**config.mk**
```make
export PLATFORM = ihp-sg13g2
export DESIGN_NAME = router_out_alloc
export DESIGN_NICKNAME = d
export VERILOG_FILES = /design/src/rtl/router_out_alloc.sv
export SDC_FILE = /design/constraint.sdc
export NUM_CORES = 1
export LEC_CHECK = 0
export BUFFER_PORTS_ARGS = -buffer_cell sg13g2_buf_2
export CAP_MARGIN = 0
export CORE_UTILIZATION = 57
export CTS_BUF_LIST = sg13g2_buf_2 sg13g2_buf_4 sg13g2_buf_8
export CTS_CLUSTER_DIAMETER = 100
export DETAILED_ROUTE_END_ITERATION = 10
export MAX_ROUTING_LAYER = Metal4
export PLACE_DENSITY_LB_ADDON = 0.05
export SYNTH_ARGS = -nofsm -noshare
export SYNTH_HDL_FRONTEND = slang
export SYNTH_SLANG_ARGS = --single-unit
```
**constraint.sdc**
```tcl
create_clock -name clk -period 2.94 [get_ports clk]
set_clock_uncertainty 0.1 [all_clocks]
set_input_delay 0.588 -clock clk [delete_from_list [all_inputs] [get_ports clk]]
set_output_delay 0.588 -clock clk [all_outputs]
set_load 0.02 [all_outputs]
```
**src/rtl/router_out_alloc.sv**
```systemverilog
// Output-port allocator for one output of a 5-port, 2-VC wormhole router.
// Round-robin port/VC arbitration, per-VC packet locking and downstream credit tracking.
module router_out_alloc #(
   parameter int NPORT   = 5,
   parameter int CREDITS = 4,
   parameter int CW      = 3
) (
   input  logic             clk,
   input  logic             RST_,
   input  logic [NPORT-1:0] REQ,
   input  logic [NPORT-1:0] REQ_VC,
   input  logic [NPORT-1:0] HEAD,
   input  logic [NPORT-1:0] TAIL,
   input  logic [1:0]       IACK,
   output logic [NPORT-1:0] GNT,
   output logic [2:0]       SEL,
   output logic             FIRE,
   output logic             OVCH,
   output logic [1:0]       OLCK,
   output logic             ERR
);

   localparam logic [CW-1:0]    CRED_INIT = CREDITS[CW-1:0];
   localparam logic [CW:0]      CRED_MAX  = CREDITS[CW:0];
   localparam logic [NPORT-1:0] GNT_ONE   = {{(NPORT-1){1'b0}}, 1'b1};

   logic [1:0]       lock_r;
   logic [2:0]       owner_r   [2];
   logic [2:0]       ptr_r     [2];
   logic [CW-1:0]    credit_r  [2];
   logic             vcptr_r;
   logic             err_r;

   logic [NPORT-1:0] vc_mask_s  [2];
   logic [NPORT-1:0] head_req_s [2];
   logic [3:0]       pick_s     [2];
   logic [2:0]       win_s      [2];
   logic [1:0]       elig_s;
   logic             vc_s;
   logic             fire_s;
   logic [2:0]       port_s;
   logic [NPORT-1:0] gnt_s;
   logic [CW:0]      cred_sum_s [2];
   logic [1:0]       cred_ovf_s;

   // First set bit of mask at or above ptr (wrapping); returns {found, index}.
   function automatic logic [3:0] rr_pick(input logic [NPORT-1:0] mask, input logic [2:0] ptr);
      logic [3:0] pick;
      logic [3:0] sum;
      logic [2:0] idx;
      pick = 4'd0;
      for (int k = NPORT - 1; k >= 0; k--) begin
         sum = {1'b0, ptr} + 4'(k);
         idx = (sum >= 4'(NPORT)) ? 3'(sum - 4'(NPORT)) : sum[2:0];
         if (mask[idx]) begin
            pick = {1'b1, idx};
         end
      end
      return pick;
   endfunction

   function automatic logic [2:0] next_port(input logic [2:0] p);
      return (p == 3'(NPORT - 1)) ? 3'd0 : p + 3'd1;
   endfunction

   // Per-VC eligibility and candidate port: the owner when locked, else round-robin over heads.
   always_comb begin
      for (int v = 0; v < 2; v++) begin
         vc_mask_s[v]  = (v == 0) ? ~REQ_VC : REQ_VC;
         head_req_s[v] = REQ & HEAD & vc_mask_s[v];
         pick_s[v]     = rr_pick(head_req_s[v], ptr_r[v]);
         if (lock_r[v]) begin
            win_s[v]  = owner_r[v];
            elig_s[v] = REQ[owner_r[v]] & vc_mask_s[v][owner_r[v]] & (credit_r[v] != {CW{1'b0}});
         end else begin
            win_s[v]  = pick_s[v][2:0];
            elig_s[v] = pick_s[v][3] & (credit_r[v] != {CW{1'b0}});
         end
      end
   end

   // VC choice and the combinational grant, held off entirely while in reset.
   always_comb begin
      vc_s   = 1'b0;
      fire_s = 1'b0;
      if (!RST_) begin
         vc_s   = 1'b0;
         fire_s = 1'b0;
      end else if (elig_s == 2'b11) begin
         vc_s   = vcptr_r;
         fire_s = 1'b1;
      end else if (elig_s[1]) begin
         vc_s   = 1'b1;
         fire_s = 1'b1;
      end else if (elig_s[0]) begin
         vc_s   = 1'b0;
         fire_s = 1'b1;
      end else begin
         vc_s   = 1'b0;
         fire_s = 1'b0;
      end
      port_s = fire_s ? win_s[vc_s] : 3'd0;
      gnt_s  = fire_s ? (GNT_ONE << port_s) : {NPORT{1'b0}};
   end

   // Next credit count; a fired flit needs credit>0, so the subtraction cannot underflow.
   always_comb begin
      for (int v = 0; v < 2; v++) begin
         cred_sum_s[v] = {1'b0, credit_r[v]} + {{CW{1'b0}}, IACK[v]}
                       - {{CW{1'b0}}, (fire_s && (vc_s == v[0]))};
         cred_ovf_s[v] = (cred_sum_s[v] > CRED_MAX);
      end
   end

   // Lock, owner, pointer, credit and error state.
   always_ff @(posedge clk or negedge RST_) begin
      if (!RST_) begin
         lock_r  <= 2'b00;
         vcptr_r <= 1'b0;
         err_r   <= 1'b0;
         for (int v = 0; v < 2; v++) begin
            owner_r[v]  <= 3'd0;
            ptr_r[v]    <= 3'd0;
            credit_r[v] <= CRED_INIT;
         end
      end else begin
         for (int v = 0; v < 2; v++) begin
            credit_r[v] <= cred_ovf_s[v] ? CRED_INIT : cred_sum_s[v][CW-1:0];
         end
         if (|cred_ovf_s) begin
            err_r <= 1'b1;
         end
         if (fire_s) begin
            vcptr_r <= ~vc_s;
            if (lock_r[vc_s]) begin
               if (TAIL[port_s]) begin
                  lock_r[vc_s] <= 1'b0;
               end
            end else begin
               ptr_r[vc_s] <= next_port(port_s);
               if (HEAD[port_s] && !TAIL[port_s]) begin
                  lock_r[vc_s]  <= 1'b1;
                  owner_r[vc_s] <= port_s;
               end
            end
         end
      end
   end

   assign GNT  = gnt_s;
   assign SEL  = port_s;
   assign FIRE = fire_s;
   assign OVCH = vc_s;
   assign OLCK = lock_r;
   assign ERR  = err_r;

endmodule
```
==> flow_summary_export.csv, run 1 <==
group,metric,value,unit
floorplan,dieArea,18100,µm²
floorplan,core_region_area,9340,µm²
place,hpwl,11.5,mm
route,top_layer_used,"Metal4",
final_layout,layout.nets,624,
global_routing,antenna_found_initial,0,
yosys,ys_seq_area_frac,0.191,
power,peakVddDrop,4250,µV
floorplan,dieWidth,134,µm
power,comb_power_share,0.654,
final_layout,syn2layout_area_growth,25.1,%
setup_path,critPathKind,"in2out",
hold_path,worst_hold_path_type,"reg2reg",
setup_path,critPathSlowestCell,"o21ai_1",
clock_tree,clock-sinks,22,
yosys,synthCells,447,
clock_tree,clock_latency,0.19,ns
clock_tree,cts_made_buffers,5,
clock_tree,cts_tree,"done",
timing,finalCritPeriodShare,1.03,
timing,fin_crit,3.02,ns
power,clockPowerShare,0.058,
timing,whs,0.220,ns
yosys,synth.distinct_cells,39,
yosys,yosys-top-cells-area,"dfrbpq_1 (19%), o21ai_1 (9.0%), nor2_1 (6.7%)",
power,internal-power,1.37,mW
final_layout,drive_gt1_frac,0.170,
setup_path,end_kind,"primary output",
route,dr_wl_metal3,5.76,mm
timing,hold_violations,0,
yosys,synth_top_cell_by_area,"dfrbpq_1",
route,viasPerCell,6.75,
power,power.net_switching,990,µW
power,switching_share,0.420,
route,vias,4050,
final_layout,antenna_cells,0,
timing,maxSlewHeadroom,0.872,
setup_path,crit_arrival,2.33,ns
global_routing,grt_pass1_vias,3616,
setup_path,cp_max_fo,5,
clock_tree,htree_levels,2,
place,io_buffers,36,
timing,setup_violations,5,
final_layout,finish.utilization,0.755,
route,drtAntennaViolNets,0,
timing,grt_setup_unrepaired,"true",
setup_path,crit_top_cell,"o21ai_1",
floorplan,tap_cells,0,
route,wl_per_cell,25.4,µm
route,drt_first_pass_iters,5,
floorplan,fp-row-count,25,
timing,layout_setup_ws,-0.0773,ns
power,p_leak,196,nW
setup_path,critical_path.cell_chain,"buf_4 > nand3b_1 > mux2_1 > o21ai_1 > a221oi_1 > nand3_1 > buf_1 > o21ai_1 > a21o_1 > o21ai_1 > buf_2 > and2_2 > buf_8",
yosys,syn-num-nets,471,
global_routing,grt_max_degree,9,
setup_path,start_kind,"input port",
outcome,outcome,"finished with violations",
yosys,yosysWarnings,1,
timing,worstMarginPinSlew,0.320,ns
route,drt-metal2-wl,7.84,mm
outcome,violations,"negative setup slack",
clock_tree,cts_root_buffer,"buf_4",
yosys,synth.avg_cell_area,12.6,µm²
global_routing,grt_overflow,0,
route,metal4_wirelength,1.65,mm
yosys,ys_ff_latch,22,
route,drt_first_iter_violations,577,
global_routing,grtUsageTotal,0.152,
route,drc,0,
yosys,synthTopCellsByCount,"o21ai_1 (56), nor2_1 (52), nand2_1 (33), a21oi_1 (25), dfrbpq_1 (22)",
yosys,synth_area,5640,µm²
floorplan,initial_core_util,0.604,
job,drv_cap,0,
timing,drv_fanout,0,
setup_path,cp_slowest_stage_delay,0.21,ns
clock_tree,clock_path_buffers,2,
power,p_seq_frac,0.288,
timing,maxSlewViolCount,0,
yosys,synth_most_common_cell,"o21ai_1",
timing,max_freq,331,MHz
floorplan,ioPinCount,37,
clock_tree,clkTransAtPathRegs,0.05,ns
setup_path,required,2.25,ns
yosys,netlist.area_leader.share,0.191,
floorplan,die_h,134,µm
power,powerDensity,334,nW/µm²
power,power,2.36,mW
yosys,synth_ff_type,"dfrbpq_1",
global_routing,grt_pass1_wl,22.8,mm
route,wl,15.3,mm
place,routabilityCongestion,0.639,
[path summary, 6_finish.rpt]
path                           from           to  slack [ns]  cells after the start
max                         HEAD[4]       GNT[2]       -0.08                     13
min                             ERR          ERR        0.22                      2
max reg2reg                ptr_r[2]   owner_r[2]        0.12                     14
min reg2reg                     ERR          ERR        0.22                      2
max in group asynchronous      RST_   owner_r[3]        1.97                      2
min in group asynchronous      RST_  credit_r[5]        0.71                      2
[placed cells by master, fill, tap and decap left out, types with 16 or more instances in the layout]
master / instances
o21ai_1: 56
a21oi_1: 22
buf_1: 122
nor2_1: 51
nand2_1: 33
mux2_1: 19
buf_2: 41
nor2b_1: 18
a221oi_1: 19
buf_8: 16
dfrbpq_1: 22
nand3_1: 18
[metrics by stage]
| step | cell area, µm² | worst slack, ns | setup TNS, ns | instances |
|---|---|---|---|---|
| detailed placement | 6210 | -0.0525 | -0.263 | 548 |
| global route | 7050 | -0.218 | -1.96 | 600 |
| global placement | 6210 | -0.0581 | -0.242 | 548 |
| CTS | 6580 | -0.0187 | -0.0187 | 573 |
| floorplan | 5650 | 0.00963 | 0 | 447 |
| finish | 7050 | -0.0773 | -0.289 | 600 |
[cells by family (layout without fill, tap and decap cells)]
| kind of cell | after synthesis | after routing | share of synthesized area |
|---|---|---|---|
| XOR/XNOR | 6 | 6 | 0.0154 |
| AND/OR/NAND/NOR | 209 | 209 | 0.340 |
| flip-flops | 22 | 22 | 0.191 |
| multiplexers | 25 | 25 | 0.0984 |
| buffers and inverters | 62 | 215 | 0.128 |
| AO/OA/AOI/OAI | 123 | 123 | 0.227 |
[registers in the layout (all words and copies together), names as in the netlist]
signal	count
owner_r	6
vcptr_r	1
ptr_r	6
credit_r	6
OLCK	2
ERR	1
[cell type report]
cell class / count / area (µm²)
clock buffers: 5 / 72.6
clock inverters: 2 / 10.9
fillers: 435 / 2290
inverters: 18 / 114
multi-input cells: 363 / 3890
flip-flops and latches: 22 / 1080
repair buffers: 190 / 1890
[worst max-delay path, delay by kind of cell]
kind | cells | cell delay (ns)
AND/OR/NAND/NOR | 3 | 0.40
multiplexers | 1 | 0.19
AO/OA/AOI/OAI | 5 | 0.76
buffers and inverters | 4 | 0.39
[what timing repair did]
action	4_1_cts	5_1_grt
gates resized for setup	14	36
hold buffers	0	0
endpoints found under the setup margin	5	17
pin swaps	13	31
setup buffers	18	29
hold endpoints to repair	0	0
[per-layer routing]
| metal | up-vias | track usage |
|---|---|---|
| Metal1 | 1927 | - |
| Metal2 | 1818 | 0.300 |
| Metal3 | 305 | 0.144 |
| Metal4 | 0 | 0.0138 |
| Metal5 | - | - |
[power by group through the flow]
stage | sequential [mW] | combinational, mW | clock, mW
6_report | 0.678 | 1.54 | 0.137
5_1_grt | 0.693 | 1.67 | 0.148
4_1_cts | 0.676 | 1.40 | 0.137
3_5_place_dp | 0.682 | 1.36 | 0
3_3_place_gp | 0.677 | 1.33 | 0
2_1_floorplan | 0.621 | 1.05 | 0
Power figures use the tool's default switching activity.
==> run 2: changes to the inputs <==
- PLACE_DENSITY: default -> 0.91
- PLACE_DENSITY_LB_ADDON: 0.05 -> default
==> flow_summary_export.csv, run 2 (same netlist as run 1, synthesis figures left out) <==
group,metric,value,unit
outcome,violations,"negative setup slack",
route,drc,0,
setup_path,crit_start,"REQ_VC[4]",
final_layout,fillers,376,
timing,finalCritPeriodShare,1.06,
route,drt_first_pass_iters,5,
hold_path,worst_hold_path_type,"reg2reg",
route,wl,18.2,mm
global_routing,grt_pass1_wl,24.3,mm
power,power,2.51,mW
final_layout,finish.utilization,0.744,
floorplan,ioPinCount,37,
final_layout,antenna_cells,0,
global_routing,grt_overflow,0,
clock_tree,cts_tree,"done",
global_routing,grtUsageTotal,0.163,
floorplan,initial_core_util,0.604,
timing,whs,0.259,ns
hold_path,min_from,"credit_r[1]",
setup_path,rr_worst_depth,18,
timing,hold_violations,0,
global_routing,grt_max_degree,9,
timing,drv_fanout,0,
place,routabilityCongestion,0.716,
route,viasPerCell,7.69,
setup_path,critPathKind,"in2out",
final_layout,drive_gt1_frac,0.193,
final_layout,final_cell_mix,"buf_1 (99), o21ai_1 (56), nor2_1 (48)",
setup_path,r2r_start,"ptr_r[5]",
outcome,outcome,"finished with violations",
floorplan,die_h,134,µm
global_routing,grt_pass1_vias,3747,
setup_path,cp_max_fo,4,
floorplan,core_region_area,9340,µm²
clock_tree,clock_latency,0.20,ns
final_layout,top_regs,"credit_r (6), owner_r (6), ptr_r (6)",
floorplan,dieArea,18100,µm²
final_layout,multi_input_area,3920,µm²
job,drv_cap,0,
clock_tree,hold_buffers,0,
setup_path,r2r_slack,-0.04,ns
final_layout,seq_area,1080,µm²
setup_path,start_kind,"input port",
place,hpwl,11.9,mm
setup_path,required,2.25,ns
floorplan,fp-row-count,25,
clock_tree,clock_path_buffers,2,
clock_tree,htree_levels,2,
hold_path,whs_path_depth,1,
route,vias,4460,
timing,setup_violations,18,
clock_tree,cts_root_buffer,"buf_4",
final_layout,layout_commonest_cell,"buf_1",
power,p_leak,213,nW
clock_tree,clock-sinks,22,
setup_path,crit_arrival,2.43,ns
timing,max_freq,320,MHz
floorplan,dieWidth,134,µm
route,drtAntennaViolNets,0,
clock_tree,clkTransAtPathRegs,0.05,ns
place,pre_cts_ws,-0.167,ns
final_layout,layout.nets,604,
global_routing,antenna_found_initial,0,
setup_path,end_kind,"primary output",
timing,maxSlewViolCount,0,
floorplan,tap_cells,0,
hold_path,min_to,"credit_r[2]",
timing,grt_setup_unrepaired,"true",
route,wl_per_cell,31.3,µm
timing,layout_setup_ws,-0.182,ns
power,peakVddDrop,5610,µV
final_layout,syn2layout_area_growth,23.2,%
power,powerDensity,362,nW/µm²
timing,maxSlewHeadroom,0.883,
setup_path,r2r_end,"owner_r[2]",
timing,fin_crit,3.12,ns
clock_tree,cts_made_buffers,5,
timing,worstMarginPinSlew,0.293,ns
route,drt_first_iter_violations,730,
place,io_buffers,36,
## run 2: cell count changes in the layout (fill, tap and decap cells not counted), moves of 2 or more
| cell | previous run | this run |
|---|---|---|
| buf_4 | 13 | 11 |
| buf_1 | 122 | 99 |
| nor3_2 | 1 | 3 |
| nor3_1 | 9 | 7 |
| buf_2 | 41 | 46 |
| nor2_1 | 51 | 48 |
| nor2_2 | 3 | 6 |
## run 2: report_power, final
group          switching [mW]  internal (mW)
Sequential              0.120          0.564
Combinational           0.937          0.752
Clock                  0.0739         0.0649
## run 2: area by class of cell
cell class	instances	share of cell area
multi-input cells	363	0.563
repair buffers	170	0.253
flip-flops and latches	22	0.155
inverters	18	0.0164
clock buffers	5	0.0104
clock inverters	2	0.00157
## run 2: timing repair
item | 4_1_cts | 5_1_grt
resized for setup | 20 | 42
gates cloned | 0 | 0
setup buffers | 26 | 21
endpoints found under the setup margin | 8 | 18
pin swaps | 17 | 33
## run 2: worst max-delay path by stage
stage	to	depth (start not counted)
finish	GNT[2]	14
global route	GNT[0]	14
CTS	GNT[0]	12
detailed placement	owner_r[1]	18
global placement	GNT[3]	14
floorplan	GNT[0]	14
## run 2: metrics by stage
stage | cells | setup TNS [ns] | area, µm²
2_1_floorplan | 447 | 0 | 5650
3_3_place_gp | 530 | -0.299 | 6050
3_5_place_dp | 530 | -1.64 | 6050
4_1_cts | 563 | -0.0141 | 6480
5_1_grt | 580 | -3.63 | 6950
6_report | 580 | -2.06 | 6950
## run 2: routing by layer
layer   vias up  wire (µm)  track usage
Metal4        0       3310       0.0269
Metal5        -          0            -
Metal2     2017       8090        0.323
Metal3      554       6770        0.146
Metal1     1889          -            -
## run 2: worst max-delay path: stages
cell and delay, ns:
buf_2 0.07, nand3b_1 0.12, buf_2 0.12, nand2b_1 0.08, o21ai_1 0.08, a221oi_1 0.24
nand3_1 0.25, o21ai_1 0.15, buf_2 0.14, nand4_1 0.13, o21ai_1 0.12, buf_2 0.14
and2_2 0.13, buf_8 0.08
